--- src/rtl/noc_pkg.sv ---
// -----------------------------------------------------------------------------
// noc_pkg
// Shared NoC definitions: flit width, position of the flit valid flag and the
// flit type used by router buffers.
// -----------------------------------------------------------------------------
package noc_pkg;

    localparam int FLIT_W         = 16;
    localparam int FLIT_VALID_BIT = 15;

    typedef logic [FLIT_W-1:0] flit_t;

endpackage : noc_pkg

--- src/rtl/modport_queue.sv ---
// -----------------------------------------------------------------------------
// modport_queue
// Router input buffer: single-clock circular FIFO of flits. Any flit whose MSB
// is set is enqueued automatically; the head flit is always presented on
// data_o (all-zero when empty) and is removed by the downstream arbiter with
// pop_req_i. There is no backpressure: a push into a full queue without a
// simultaneous pop is dropped.
//
// Ports:
//   clk        in   1      clock, rising edge active
//   rst        in   1      asynchronous active-low reset
//   pop_req_i  in   1      remove head entry at next rising edge
//   data_i     in   WIDTH  incoming flit, enqueued when data_i[WIDTH-1]=1
//   data_o     out  WIDTH  head flit, 0 when queue empty
// -----------------------------------------------------------------------------
module modport_queue
    import noc_pkg::*;
#(
    parameter int WIDTH = FLIT_W,
    parameter int DEPTH = 4
) (
    input  logic             clk,
    input  logic             rst,
    input  logic             pop_req_i,
    input  logic [WIDTH-1:0] data_i,
    output logic [WIDTH-1:0] data_o
);

    localparam int                 PTR_W    = $clog2(DEPTH);
    localparam int                 CNT_W    = PTR_W + 1;
    localparam int                 VALID_B  = WIDTH - 1;
    localparam logic [CNT_W-1:0]   FULL_CNT = CNT_W'(DEPTH);

    logic [WIDTH-1:0] mem_q [DEPTH];
    logic [PTR_W-1:0] wr_ptr_q, wr_ptr_d;
    logic [PTR_W-1:0] rd_ptr_q, rd_ptr_d;
    logic [CNT_W-1:0] count_q,  count_d;

    logic empty;
    logic full;
    logic do_pop;
    logic do_push;

    assign empty   = (count_q == '0);
    assign full    = (count_q == FULL_CNT);
    assign do_pop  = pop_req_i && !empty;
    // A full queue still accepts a flit when the head leaves in the same cycle.
    assign do_push = data_i[VALID_B] && (!full || do_pop);

    // NOTE: every next-state signal gets a default first so no latch is inferred.
    always_comb begin
        wr_ptr_d = wr_ptr_q;
        rd_ptr_d = rd_ptr_q;
        count_d  = count_q;
        // DEPTH is a power of two, so pointer overflow is the modulo wrap.
        if (do_push) wr_ptr_d = wr_ptr_q + PTR_W'(1);
        if (do_pop)  rd_ptr_d = rd_ptr_q + PTR_W'(1);
        if (do_push && !do_pop)      count_d = count_q + CNT_W'(1);
        else if (do_pop && !do_push) count_d = count_q - CNT_W'(1);
    end

    // NOTE: sequential state uses non-blocking assignments so all registers
    // update together from the pre-edge values.
    always_ff @(posedge clk or negedge rst) begin
        if (!rst) begin
            wr_ptr_q <= '0;
            rd_ptr_q <= '0;
            count_q  <= '0;
        end else begin
            wr_ptr_q <= wr_ptr_d;
            rd_ptr_q <= rd_ptr_d;
            count_q  <= count_d;
        end
    end

    // NOTE: the storage array has no reset; entries are only visible once
    // count covers them, so a write landing during reset is never observed.
    always_ff @(posedge clk) begin
        if (do_push) mem_q[wr_ptr_q] <= data_i;
    end

    // Head is driven from registered state only; no path from the inputs.
    assign data_o = empty ? '0 : mem_q[rd_ptr_q];

endmodule : modport_queue

--- config.mk ---
export PLATFORM = ihp-sg13g2
export DESIGN_NAME = modport_queue
export DESIGN_NICKNAME = d
export VERILOG_FILES = /design/src/rtl/noc_pkg.sv /design/src/rtl/modport_queue.sv
export SDC_FILE = /design/constraint.sdc
export NUM_CORES = 1
export LEC_CHECK = 0
export BUFFER_PORTS_ARGS = -buffer_cell sg13g2_buf_4
export CAP_MARGIN = 20
export CORE_ASPECT_RATIO = 0.9
export CORE_UTILIZATION = 37
export DETAILED_ROUTE_END_ITERATION = 12
export GPL_TIMING_DRIVEN = 0
export HOLD_SLACK_MARGIN = 0.15
export PLACE_DENSITY = 0.61
export SYNTH_ARGS = -nofsm -noshare
export SYNTH_HDL_FRONTEND = slang
export SYNTH_SLANG_ARGS = --single-unit
--- constraint.sdc ---
create_clock -name clk -period 1.1 [get_ports clk]
set_clock_uncertainty 0.05 [all_clocks]
set_input_delay 0.275 -clock clk [delete_from_list [all_inputs] [get_ports clk]]
set_output_delay 0.275 -clock clk [all_outputs]
set_load 0.01 [all_outputs]
=== After elaboration in Yosys (flattened, before gate mapping) ===
Memory sizes are Yosys's and may differ from the RTL's.
Cells that the tools add are included.

* Add/subtract/negate cells: 4
* Eq/ne operators: 1
* Mux-type cells: 5
* Reductions and logical operators: 11

{| class="wikitable"
|+ Operators with widths
! cell !! count
|-
| 2-to-1 mux 16 bit || 1
|-
| 2-to-1 mux 3 bit || 2
|-
| adder 2 x 1 -> 2 bit, second input constant || 2
|-
| logical AND 1 bit || 4
|-
| zero test 1 bit || 4
|-
| adder 3 x 1 -> 3 bit, second input constant || 1
|-
| == test 3 bit, second input constant || 1
|-
| zero test 3 bit || 1
|-
| subtractor 3 x 1 -> 3 bit, second input constant || 1
|-
| 2-to-1 mux 1 bit || 2
|-
| nonzero test 2 bit || 1
|-
| logical OR 1 bit || 1
|}

* Bits in registers: 7
* RAM bits: 64
* Bits of input ports: 19
* Output and inout bits: 16
* Logic and storage cells: 25
* Memories kept: 1

{| class="wikitable"
|+ Memory list
! memory !! words !! width !! read ports !! clocked after memory_dff !! write ports !! RTL line !! text
|-
| mem_q || 4 || 16 || 1 || 0 || 1 || modport_queue.sv:34 || <nowiki>logic [WIDTH-1:0] mem_q [DEPTH];</nowiki>
|}

=== Longest topological paths before layout ===
Gate-level depths: netlist (run 1).

* Depth in word-level cells: 9
* Mapped depth: 7

=== Least setup slack after synthesis (run 1) ===
No wires, ideal clock.

* Path kind: input to register
* From: input pop_req_i
* To: memory mem_q[2][10] (netlist bit)
* Setup time: 0.122 ns
* Data arrival time: 0.901 ns
* Required time: 0.928 ns
* Path slack: 0.028 ns
* Stages on the path: 7
* Buffers on the path: 3
* Path through: buf_8 > nor2b_2 > nand2_2 > and4_1 > buf_8 > buf_16 > mux2_1

* Word-level cells in the longest chain between the ends: 5

{| class="wikitable"
|+ RTL lines
! element !! RTL line !! text
|-
| start: declaration || modport_queue.sv:24 || <nowiki>input logic pop_req_i,</nowiki>
|-
| logical AND 1 bit || modport_queue.sv:46 || <nowiki>assign do_pop = pop_req_i && !empty;</nowiki>
|-
| logical OR 1 bit || modport_queue.sv:48 || <nowiki>assign do_push = data_i[VALID_B] && (!full || do_pop);</nowiki>
|-
| logical AND 1 bit || modport_queue.sv:48 ||
|-
| 2-to-1 mux 1 bit || modport_queue.sv:79 || <nowiki>if (do_push) mem_q[wr_ptr_q] <= data_i;</nowiki>
|-
| 2-to-1 mux 1 bit (not written as such) || modport_queue.sv:79 ||
|-
| end: declaration || modport_queue.sv:34 ||
|}

No other way between the ends.

=== Final worst setup path (run 1) ===
* From: register rd_ptr_q[0]
* To: output data_o[12]

* Word-level cells in the longest chain between the ends: 2

{| class="wikitable"
|+ RTL lines
! element !! RTL line !! text
|-
| start: declaration || modport_queue.sv:36 || <nowiki>logic [PTR_W-1:0] rd_ptr_q, rd_ptr_d;</nowiki>
|-
| start signal: assignment || modport_queue.sv:71 || <nowiki>rd_ptr_q <= rd_ptr_d;</nowiki>
|-
| memory read (4 x 16 bit) || n/a ||
|-
| 2-to-1 mux 16 bit || modport_queue.sv:83 || <nowiki>assign data_o = empty ? '0 : mem_q[rd_ptr_q];</nowiki>
|-
| end: declaration || modport_queue.sv:26 || <nowiki>output logic [WIDTH-1:0] data_o</nowiki>
|}

No other way between the ends.

==> results of run 1 <==
-- power by group --
part	switching [mW]	total, mW	internal, mW
registers	0.406	5.57	5.17
logic	1.50	5.01	3.51
clock network	0.728	1.85	1.12
total	2.63	12.4	9.80
-- area by class of cell --
| class | instances | area, um^2 | area share [%] |
|---|---|---|---|
| clock inverters | 9 | 48.99 | 0.5720 |
| flip-flops and latches | 71 | 3484 | 40.68 |
| clock buffers | 17 | 391.9 | 4.576 |
| tie cells | 64 | 464.5 | 5.424 |
| multi-input cells | 133 | 2335 | 27.27 |
| repair buffers | 86 | 1520 | 17.75 |
| plain buffers | 12 | 303.0 | 3.538 |
| inverters | 3 | 16.33 | 0.1907 |
-- what timing repair did --
item / CTS / global route
pin swaps: 4 / 5
gates cloned: 0 / 0
gates resized for setup: 60 / 13
setup buffers: 23 / 9
hold buffers: 17 / 0
endpoints found under the setup margin: 52 / 73
endpoints found under the hold margin: 69 / 0
-- critical path, cell delays in order, from the launching register on --
cell and delay, ns:
dfrbpq_2 0.20, buf_16 0.08, buf_16 0.07, buf_16 0.08
mux4_1 0.19, nor2b_2 0.11, buf_4 0.10
-- worst max-delay path by stage --
stage / end / slack [ns]
6_report: data_o[12] / -0.39
5_1_grt: data_o[11] / -0.47
4_1_cts: data_o[11] / -0.47
3_5_place_dp: data_o[11] / -0.90
3_3_place_gp: data_o[11] / -0.35
2_1_floorplan: mem_q[2][10] / 0.03
-- logic make-up (layout without fill, tap and decap cells) --
group | after synthesis | count (layout) | synth area share [%]
other | 1 | 64 | 0.1176
buffers and inverters | 19 | 127 | 6.177
flip-flops | 71 | 71 | 56.38
multiplexers | 76 | 76 | 27.88
XOR/XNOR | 5 | 5 | 1.176
AO/OA/AOI/OAI | 6 | 6 | 0.9994
AND/OR/NAND/NOR | 46 | 46 | 7.265
-- flip-flops by register name, indices dropped and copies added, names as in the netlist --
| name | count |
|---|---|
| count_q | 3 |
| rd_ptr_q | 2 |
| wr_ptr_q | 2 |
| mem_q | 64 |
-- metal layers --
metal,vias up,share of wire [%],global-route usage [%]
Metal2,887,55,13.98
Metal1,1156,-,-
Metal5,-,0,0
Metal3,0,45,8.862
Metal4,0,0,0
-- cell usage in the layout (no fill, tap or decap), types with 2 or more instances in the layout --
cell type,instances
nor2b_1,9
tiehi,64
buf_16,10
mux2_2,12
dfrbpq_2,3
buf_8,36
and2_1,2
o21ai_1,2
buf_1,15
a21oi_1,2
or2_2,2
inv_1,12
mux2_1,48
nand2b_1,3
nand2_1,3
nand4_1,2
nand3_1,2
mux4_1,16
buf_4,35
nor2_1,3
nand3b_1,2
buf_2,2
dfrbpq_1,68
nor2b_2,10
dlygate4sd3_1,17
xnor2_1,4
nor3_1,2
-- stage by stage --
step | TNS, ns | utilization (%)
after floorplan | 0 | -
after global placement | -4.768 | 43.24
after detailed placement | -29.77 | 43.73
after CTS | -7.087 | 51.88
after global routing | -7.472 | 52.12
final | -5.663 | 52.12
==> summary.txt, run 1 <==
Placed design
  • Buffers added on ports: 33
  • DPL Wire Length: 6716 um
  • Setup WS pre-CTS: -0.9028 ns
  • Post-placement cell area: just over 7000 um^2
  • Placed Cells: 331
  • Gpl congestion: about 0.46

Yosys
  • Top-count cell post-synth: dfrbpq_1
  • Largest cells by area after synthesis: dfrbpq_1 (56%), mux2_1 (14%), mux4_1 (9.9%)
  • Mapped cell area: 6169 um^2
  • Yosys warning count: 1
  • Mapped Avg Cell Area: 27.54 um^2
  • Mapped Cells: 224
  • Ys flop type: dfrbpq_1
  • Sequential-to-total area share from yosys stat: 56.38%
  • Post-synth cell types: 34
  • Synth top cells by count: dfrbpq_1 (71), mux2_1 (48), nor2b_1 (18)
  • Synth Register Bits: around 70
  • Post-synth top area share: 56.38%
  • Synth area leader: dfrbpq_1

Hold path
  • Hold Path Class: input port to flip-flop
  • Hold Path Origin: data_i[15]
  • Hold path endpoint: wr_ptr_q[0]
  • Hold Crit Depth: 4

CTS
  • Clk sinks: 71
  • Worst-Skew Late Latency: around 0.33 ns
  • Clk pin slew, worst setup/hold paths: approximately 0.030 ns
  • CTS HTree Levels: 4
  • Root buffer cell: buf_4
  • Num CTS Buffers: 17
  • CTS tree: built
  • CTS Buffer Depth: 2

Detailed routing
  • First-pass DRT Iterations: 2
  • Routed wl Metal3: 4484 um
  • Remaining antenna violation count: 0
  • Total wire length: between 10,000 and 15,000 um
  • Vias: 2,043
  • Avg Vias per Cell: 5.172
  • Metal2 WL: 5558 um
  • Metal4 WL: 0 um
  • Initial drt markers: 78
  • Wire per inst: 25.43 um
  • Drt drc: 0

Die
  • I/O Pins: 35
  • Initial Utilization: 37.54%
  • Core ar.: 16,430 um^2
  • Die height: approximately 160 um
  • Tap cells: 0
  • # rows: 32
  • Die ar.: 26,950 um^2
  • Die X: 171.1 um

STA
  • Pins Over Slew Limit: 0
  • Final setup violation count: 17
  • RSZ-0062 raised after global routing: yes
  • Fin crit period: approximately 1.5 ns
  • Fmax: 669.4 MHz
  • Fin crit share: 135.8%
  • Final hold slack: 0.1706 ns
  • Relative slew slack: between 90% and 100%
  • Final Hold Fails: 0
  • Final WS setup: -0.3940 ns
  • Max-fanout violation count: 1
  • Worst-margin pin slew: 0.1927 ns

Global routing
  • Global-route wire length before repair: roughly 16,000 um
  • Pin count of the biggest net entering global routing: 17
  • Initial antenna violation count: 0
  • Total GRT Usage: roughly 5.6%
  • Global route overflow: 0
  • Number of global-route vias before repair: approximately 2,400

Final layout
  • Ant diodes: 0
  • Layout area overhead: 38.82%
  • Layout Nets: slightly above 400
  • Final Non-Filler Cells: about 400
  • Post-route cell area: approximately 8600 um^2
  • Fill count: 881
  • Share of layout cells above drive strength 1: 29.11%

Outcome
  • Failing checks: fanout limit, setup timing
  • Status: finished, violations left

Worst setup path
  • Crit Path Max Fanout: 7
  • Critical path capture point type: output port
  • RR Startpoint: count_q[2]
  • RR Endpoint: mem_q[1][0]
  • Critical path type: flip-flop to output port
  • Arrival @ worst endpoint: 1.17 ns
  • CP startpoint: rd_ptr_q[0]
  • Register-to-Register Setup Slack: 0 ns
  • Worst Reg-to-Reg Cells: 8
  • CP required: around 0.77 ns
  • Crit start category: flip-flop

Power
  • Total power: 12.43 mW
  • Cell Pwr Density: 1451 nW/um^2
  • Leak Pwr: 571.0 nW
  • Max VDD drop: 11.07 mV

Flow run
  • Max-cap violations: 0
No activity file was read; power rests on OpenSTA's default activity.
==> inputs of run 2 (changes only) <==
- CORE_UTILIZATION: 37 -> 45
- PLACE_DENSITY: 0.61 -> 0.71
- SETUP_SLACK_MARGIN: default -> 0.2
==> run 2 against run 1 <==
  * The run still ends with fanout limit, setup timing unresolved
  * Clock power about the same
  * Flip-flop and latch count unchanged
  * Die area down 14%
  * Global-route usage up 0.75 points
  * Hold slack better by 0.014 ns
  * Wire length up 6.8%
  * Combinational power up 15%
  * Non-clock buffer count up 10
  * Setup slack worse by 0.091 ns
  * Power up 6.1%
  * Maximum frequency down 5.7%
  * Register-to-register slack worse by 0.20 ns
  * Critical endpoint is now data_o[10]
  * Largest power group is now combinational logic
==> summary.txt, run 2 (same netlist as run 1, synthesis figures left out) <==
Detailed routing
  • Drt drc: 0 (unchanged)
  • Remaining antenna violation count: 0 (unchanged)
  • Vias: 2,193 (was 2,043)
  • Initial drt markers: 68 (was 78)
  • Total wire length: 10,730 um (was 10,040 um)
  • First-pass DRT Iterations: 4 (was 2)
  • Wire per inst: 26.48 um (was 25.43 um)
  • Avg Vias per Cell: 5.415 (was 5.172)

STA
  • Final WS setup: -0.4851 ns (was -0.3940 ns)
  • Fmax: 630.9 MHz (was 669.4 MHz)
  • Pins Over Slew Limit: 0 (unchanged)
  • Final setup violation count: 79 (was 17)
  • Max-fanout violation count: 1 (unchanged)
  • RSZ-0062 raised after global routing: yes (unchanged)
  • Fin crit period: 1.585 ns (was 1.494 ns)
  • Worst-margin pin slew: 0.1952 ns (was 0.1927 ns)
  • Fin crit share: 144.1% (was 135.8%)
  • Relative slew slack: 92.21% (was 92.32%)
  • Final Hold Fails: 0 (unchanged)

CTS
  • CTS tree: built (unchanged)
  • Clk sinks: 71 (unchanged)
  • CTS HTree Levels: 4 (unchanged)
  • CTS Buffer Depth: 2 (unchanged)
  • Root buffer cell: buf_4 (unchanged)
  • Worst-Skew Late Latency: 0.34 ns (was 0.33 ns)
  • Clk pin slew, worst setup/hold paths: 0.03 ns (about the same)
  • Num CTS Buffers: 17 (unchanged)

Worst setup path
  • Worst Reg-to-Reg Cells: 11 (was 8)
  • CP startpoint: rd_ptr_q[0] (unchanged)
  • Critical path type: flip-flop to output port (unchanged)
  • Arrival @ worst endpoint: 1.26 ns (was 1.17 ns)
  • Critical path capture point type: output port (unchanged)
  • RR Startpoint: count_q[0] (was count_q[2])
  • Crit start category: flip-flop (unchanged)
  • CP peak stage delay: 0.21 ns (was 0.20 ns)
  • RR Endpoint: mem_q[1][7] (was mem_q[1][0])
  • Crit-path cells: buf_8 > buf_16 > buf_16 > buf_4 > mux4_1 > nor2b_2 > buf_8 (was buf_16 > buf_16 > buf_16 > mux4_1 > nor2b_2 > buf_4)
  • Slowest cell on the critical path: mux4_1 (was dfrbpq_2)
  • Crit Path Max Fanout: 3 (was 7)
  • CP required: 0.77 ns (about the same)
  • Register-to-Register Setup Slack: -0.20 ns (was 0 ns)

Final layout
  • Layout Nets: 417 (was 407)
  • Largest reg by FF count: mem_q (unchanged)
  • Most frequent cells in the layout: dfrbpq_1 (68), tiehi (64), mux2_1 (48) (unchanged)
  • Ant diodes: 0 (unchanged)
  • Share of layout cells above drive strength 1: 32.84% (was 29.11%)
  • Post-route cell area: 9038 um^2 (was 8564 um^2)
  • Final Non-Filler Cells: 405 (was 395)
  • Layout area overhead: 46.50% (was 38.82%)
  • Max reg flops: 64 (unchanged)
  • Commonest non-fill, non-tap cell in the layout: dfrbpq_1 (unchanged)
  • Biggest regs: mem_q (64), count_q (3) (unchanged)

Power
  • Total power: 13.19 mW (was 12.43 mW)
  • Max VDD drop: 11.54 mV (was 11.07 mV)
  • Cell Pwr Density: 1460 nW/um^2 (was 1451 nW/um^2)
  • Leak Pwr: 381.7 nW (was 571.0 nW)

Placed design
  • DPL Wire Length: 6766 um (was 6716 um)
  • Setup WS pre-CTS: -0.8706 ns (was -0.9028 ns)
  • Buffers added on ports: 33 (unchanged)
  • Gpl congestion: 0.4688 (was 0.4594)
  • Placed Cells: 331 (unchanged)
  • Post-placement cell area: 7270 um^2 (was 7185 um^2)

Global routing
  • Global route overflow: 0 (unchanged)
  • Number of global-route vias before repair: 2,323 (was 2,378)
  • Pin count of the biggest net entering global routing: 17 (unchanged)
  • Initial antenna violation count: 0 (unchanged)
  • Total GRT Usage: 6.325% (was 5.573%)
  • Global-route wire length before repair: 15,960 um (was 16,070 um)

Outcome
  • Status: finished, violations left (unchanged)
  • Failing checks: fanout limit, setup timing (unchanged)

Die
  • Tap cells: 0 (unchanged)
  • Die ar.: 23,140 um^2 (was 26,950 um^2)
  • # rows: 29 (was 32)
  • I/O Pins: 35 (unchanged)
  • Core ar.: 13,470 um^2 (was 16,430 um^2)
  • Die height: 146.1 um (was 157.5 um)
  • Die X: 158.4 um (was 171.1 um)
  • Initial Utilization: 45.80% (was 37.54%)

Flow run
  • Max-cap violations: 0 (unchanged)

Hold path
  • Hold Path Class: input port to flip-flop (unchanged)
  • Hold Path Origin: data_i[15] (unchanged)
  • Hold Crit Depth: 5 (was 4)
  • Hold path endpoint: wr_ptr_q[1] (was wr_ptr_q[0])
## run 2: changes by cell type in the layout (fill, tap and decap cells not counted), sizes merged
cell	change
buf	+9
dlygate4sd3	+1
## run 2: layout make-up
type,instances,area [um^2]
multi-input combinational,133,2359
sequential,71,3484
inverter,3,16.33
fill,557,4433
tie,64,464.5
buffer,16,460.9
timing repair buffer,92,1813
clock inverter,9,48.99
clock buffer,17,391.9
## run 2: worst max-delay path by stage
stage	end	slack, ns
after floorplan	mem_q[3][10]	0.06
after global routing	data_o[10]	-0.54
after detailed placement	data_o[7]	-0.87
after CTS	data_o[7]	-0.45
after global placement	data_o[5]	-0.27
final	data_o[10]	-0.49
## run 2: metal layers
metal	wire, um	track usage (%)	up-vias
Metal1	-	-	1182
Metal2	6144	16.31	986
Metal3	4502	9.828	25
Metal4	79	0	0
Metal5	0	0	-
## run 2: power by group
part           switching (mW)  total [mW]  internal (mW)
registers               0.424        5.59           5.17
clock network           0.720        1.84           1.12
logic                    1.69        5.76           4.07
total                    2.84        13.2           10.4
## run 2: repair_timing
action,in CTS,in global routing
pin swaps,4,5
setup endpoints to repair,82,85
endpoints found under the hold margin,70,1
hold buffers,17,1
gates resized for setup,62,26
setup buffers,21,9
## run 2: metrics by stage
step                hold WS (ns)  util (%)  setup TNS [ns]
floorplan                 0.2126         -               0
global placement          0.2230     53.38          -3.520
detailed placement        0.2290     53.97          -29.09
CTS                       0.1185     64.92          -8.681
global route              0.1900     67.09          -22.00
finish                    0.1843     67.09          -17.05
## run 2: critical path, delay by kind of cell (launching register included)
family | cells | cell delay [ns]
AND/OR/NAND/NOR | 1 | 0.14
multiplexers | 1 | 0.21
buffers and inverters | 5 | 0.38
flip-flops | 1 | 0.19
==> inputs of run 3 (changes only) <==
- CELL_PAD_IN_SITES_DETAIL_PLACEMENT: default -> 1
- CELL_PAD_IN_SITES_GLOBAL_PLACEMENT: default -> 1
- PLACE_DENSITY: 0.71 -> 0.8
==> run 3 against run 2 <==
  * The flow still finishes with violations (fanout limit, setup timing)
  * Sequential share of layout area down 0.28 points
  * Via count increased by 13%
  * Setup slack improved by 0.0040 ns
  * First-iteration DRC count rose to 2.9 times the previous value
  * Power rose by 2.2%
  * Non-clock buffer count increased by 5
  * Global-route usage increased by 1.2 points
  * Largest power group unchanged
  * Highest routed layer is now Metal5
==> summary.txt, run 3 (same netlist as run 1, synthesis figures left out) <==
Worst setup path
  • CP required: 0.77 ns (about the same)
  • Critical path type: flip-flop to output port (unchanged)
  • Arrival @ worst endpoint: 1.26 ns (about the same)
  • Crit start category: flip-flop (unchanged)
  • Crit Path Max Fanout: 2 (was 3)
  • Critical path capture point type: output port (unchanged)

Power
  • Pint: 10.30 mW (was 10.36 mW)
  • Total power: 13.48 mW (was 13.19 mW)
  • Max VDD drop: 17.61 mV (was 11.54 mV)
  • Leak Pwr: 332.9 nW (was 381.7 nW)
  • Cell Pwr Density: 1481 nW/um^2 (was 1460 nW/um^2)
  • Clock power frac: 14.0% (was 13.9%)
  • Combinational fraction of design power: 43.8% (was 43.7%)
  • Net Sw Frac: 23.57% (was 21.50%)
  • Switch Pwr: 3.178 mW (was 2.837 mW)
  • Flop pwr share: 42.2% (was 42.4%)

Global routing
  • Pin count of the biggest net entering global routing: 17 (unchanged)
  • Initial antenna violation count: 0 (unchanged)
  • Global-route wire length before repair: 19,010 um (was 15,960 um)
  • Global route overflow: 0 (unchanged)
  • Number of global-route vias before repair: 2,546 (was 2,323)
  • Total GRT Usage: 7.571% (was 6.325%)

Hold path
  • Hold Path Class: input port to flip-flop (unchanged)

Detailed routing
  • Wire per inst: 34.84 um (was 26.48 um)
  • Drt drc: 0 (unchanged)
  • First-pass DRT Iterations: 4 (unchanged)
  • Total wire length: 14,280 um (was 10,730 um)
  • Vias: 2,468 (was 2,193)
  • Remaining antenna violation count: 0 (unchanged)
  • Avg Vias per Cell: 6.020 (was 5.415)
  • Initial drt markers: 195 (was 68)

Final layout
  • Most frequent cells in the layout: dfrbpq_1 (68), tiehi (64), mux2_1 (48) (unchanged)
  • Post-route cell area: 9105 um^2 (was 9038 um^2)
  • Layout Nets: 422 (was 417)
  • Max reg flops: 64 (unchanged)
  • Biggest regs: mem_q (64), count_q (3) (unchanged)
  • Largest reg by FF count: mem_q (unchanged)
  • Multi-input combinational cell area: 2350 um^2 (was 2359 um^2)
  • Layout area overhead: 47.59% (was 46.50%)
  • Sequential Area: 3484 um^2 (unchanged)
  • Ant diodes: 0 (unchanged)
  • Commonest non-fill, non-tap cell in the layout: dfrbpq_1 (unchanged)
  • Share of layout cells above drive strength 1: 32.44% (was 32.84%)
  • Fill count: 709 (was 557)

CTS
  • Root buffer cell: buf_4 (unchanged)
  • Clk pin slew, worst setup/hold paths: 0.04 ns (was 0.03 ns)
  • CTS HTree Levels: 4 (unchanged)
  • CTS Buffer Depth: 2 (unchanged)
  • Num CTS Buffers: 17 (unchanged)
  • CTS tree: built (unchanged)
  • Clk sinks: 71 (unchanged)
  • Worst-Skew Late Latency: 0.34 ns (about the same)

STA
  • Worst-margin pin slew: 0.1915 ns (was 0.1952 ns)
  • Fin crit share: 143.7% (was 144.1%)
  • Relative slew slack: 92.36% (was 92.21%)
  • Max-fanout violation count: 1 (unchanged)
  • Final Hold Fails: 0 (unchanged)
  • Fmax: 632.5 MHz (was 630.9 MHz)
  • Fin crit period: 1.581 ns (was 1.585 ns)
  • Pins Over Slew Limit: 0 (unchanged)
  • Setup TNS: -16.27 ns (was -17.05 ns)
  • Final WS setup: -0.4811 ns (was -0.4851 ns)
  • RSZ-0062 raised after global routing: yes (unchanged)
  • Final setup violation count: 81 (was 79)

Die
  • Initial Utilization: 45.80% (unchanged)
  • Die X: 158.4 um (unchanged)
  • Die height: 146.1 um (unchanged)
  • I/O Pins: 35 (unchanged)
  • # rows: 29 (unchanged)
  • Core ar.: 13,470 um^2 (unchanged)
  • Die ar.: 23,140 um^2 (unchanged)
  • Tap cells: 0 (unchanged)

Placed design
  • Post-placement cell area: 7270 um^2 (unchanged)
  • Buffers added on ports: 33 (unchanged)
  • Gpl congestion: 0.4682 (was 0.4688)
  • DPL Wire Length: 7607 um (was 6766 um)

Outcome
  • Status: finished, violations left (unchanged)
  • Failing checks: fanout limit, setup timing (unchanged)

Flow run
  • Max-cap violations: 0 (unchanged)
## run 3: cell types whose count changed in the layout (fill, tap and decap cells not counted), sizes merged
| cell | delta |
|---|---|
| buf | +5 |
## run 3: power groups by stage
stage               clock, mW  sequential [mW]  combinational (mW)
global route             2.03             5.78                6.22
floorplan                   0             5.46                2.95
CTS                      1.88             5.62                5.24
detailed placement          0             5.64                4.17
finish                   1.88             5.69                5.91
global placement            0             5.60                4.00
## run 3: per-layer routing
layer	wire, um	share of wire, %	GRT usage [%]	up-vias
Metal5	18	0.13	0	-
Metal4	492	3.4	0.05937	2
Metal3	5404	38	10.30	60
Metal2	8368	59	21.41	1219
Metal1	-	-	-	1187
## run 3: path summary, 6_finish.rpt
kind | from | to | slack (ns) | cells after the start
hold / removal | data_i[15] | wr_ptr_q[1] | 0.21 | 5
min in group asynchronous | rst | rd_ptr_q[1] | 0.48 | 2
setup / recovery | count_q[0] | data_o[15] | -0.48 | 9
hold reg to reg | mem_q[0][11] | mem_q[0][11] | 0.27 | 1
max in group asynchronous | rst | count_q[0] | 0.50 | 2
setup reg to reg | count_q[0] | mem_q[0][6] | -0.20 | 10
## run 3: cell type report
class / count / share of cell area, %
multi-input combinational: 133 / 25.81
timing repair buffer: 97 / 20.49
tie: 64 / 5.102
clock inverter: 9 / 0.5381
clock buffer: 17 / 4.304
sequential: 71 / 38.26
buffer: 16 / 5.321
inverter: 3 / 0.1794
## run 3: critical path, stage by stage, from the launching register on
cell	delay, ns
dfrbpq_1	0.19
buf_8	0.08
nor3_2	0.13
buf_2	0.12
buf_2	0.07
buf_2	0.06
buf_1	0.07
buf_2	0.09
nor2b_2	0.04
buf_4	0.08
## run 3: metrics by stage
step                hold slack (ns)  instances  utilization [%]  worst slack, ns
floorplan                    0.2126        287                -          0.06104
global placement             0.2264        320            53.38          -0.2347
detailed placement           0.2424        331            53.97          -0.8367
CTS                          0.1125        393            64.95          -0.4696
global route                 0.1821        410            67.59          -0.5660
finish                       0.2112        410            67.59          -0.4811
## run 3: what timing repair did
action | CTS | global route
setup endpoints to repair | 82 | 85
hold buffers | 18 | 0
setup buffers | 18 | 17
hold endpoints to repair | 71 | 0
pin swaps | 8 | 10
resized for setup | 63 | 31
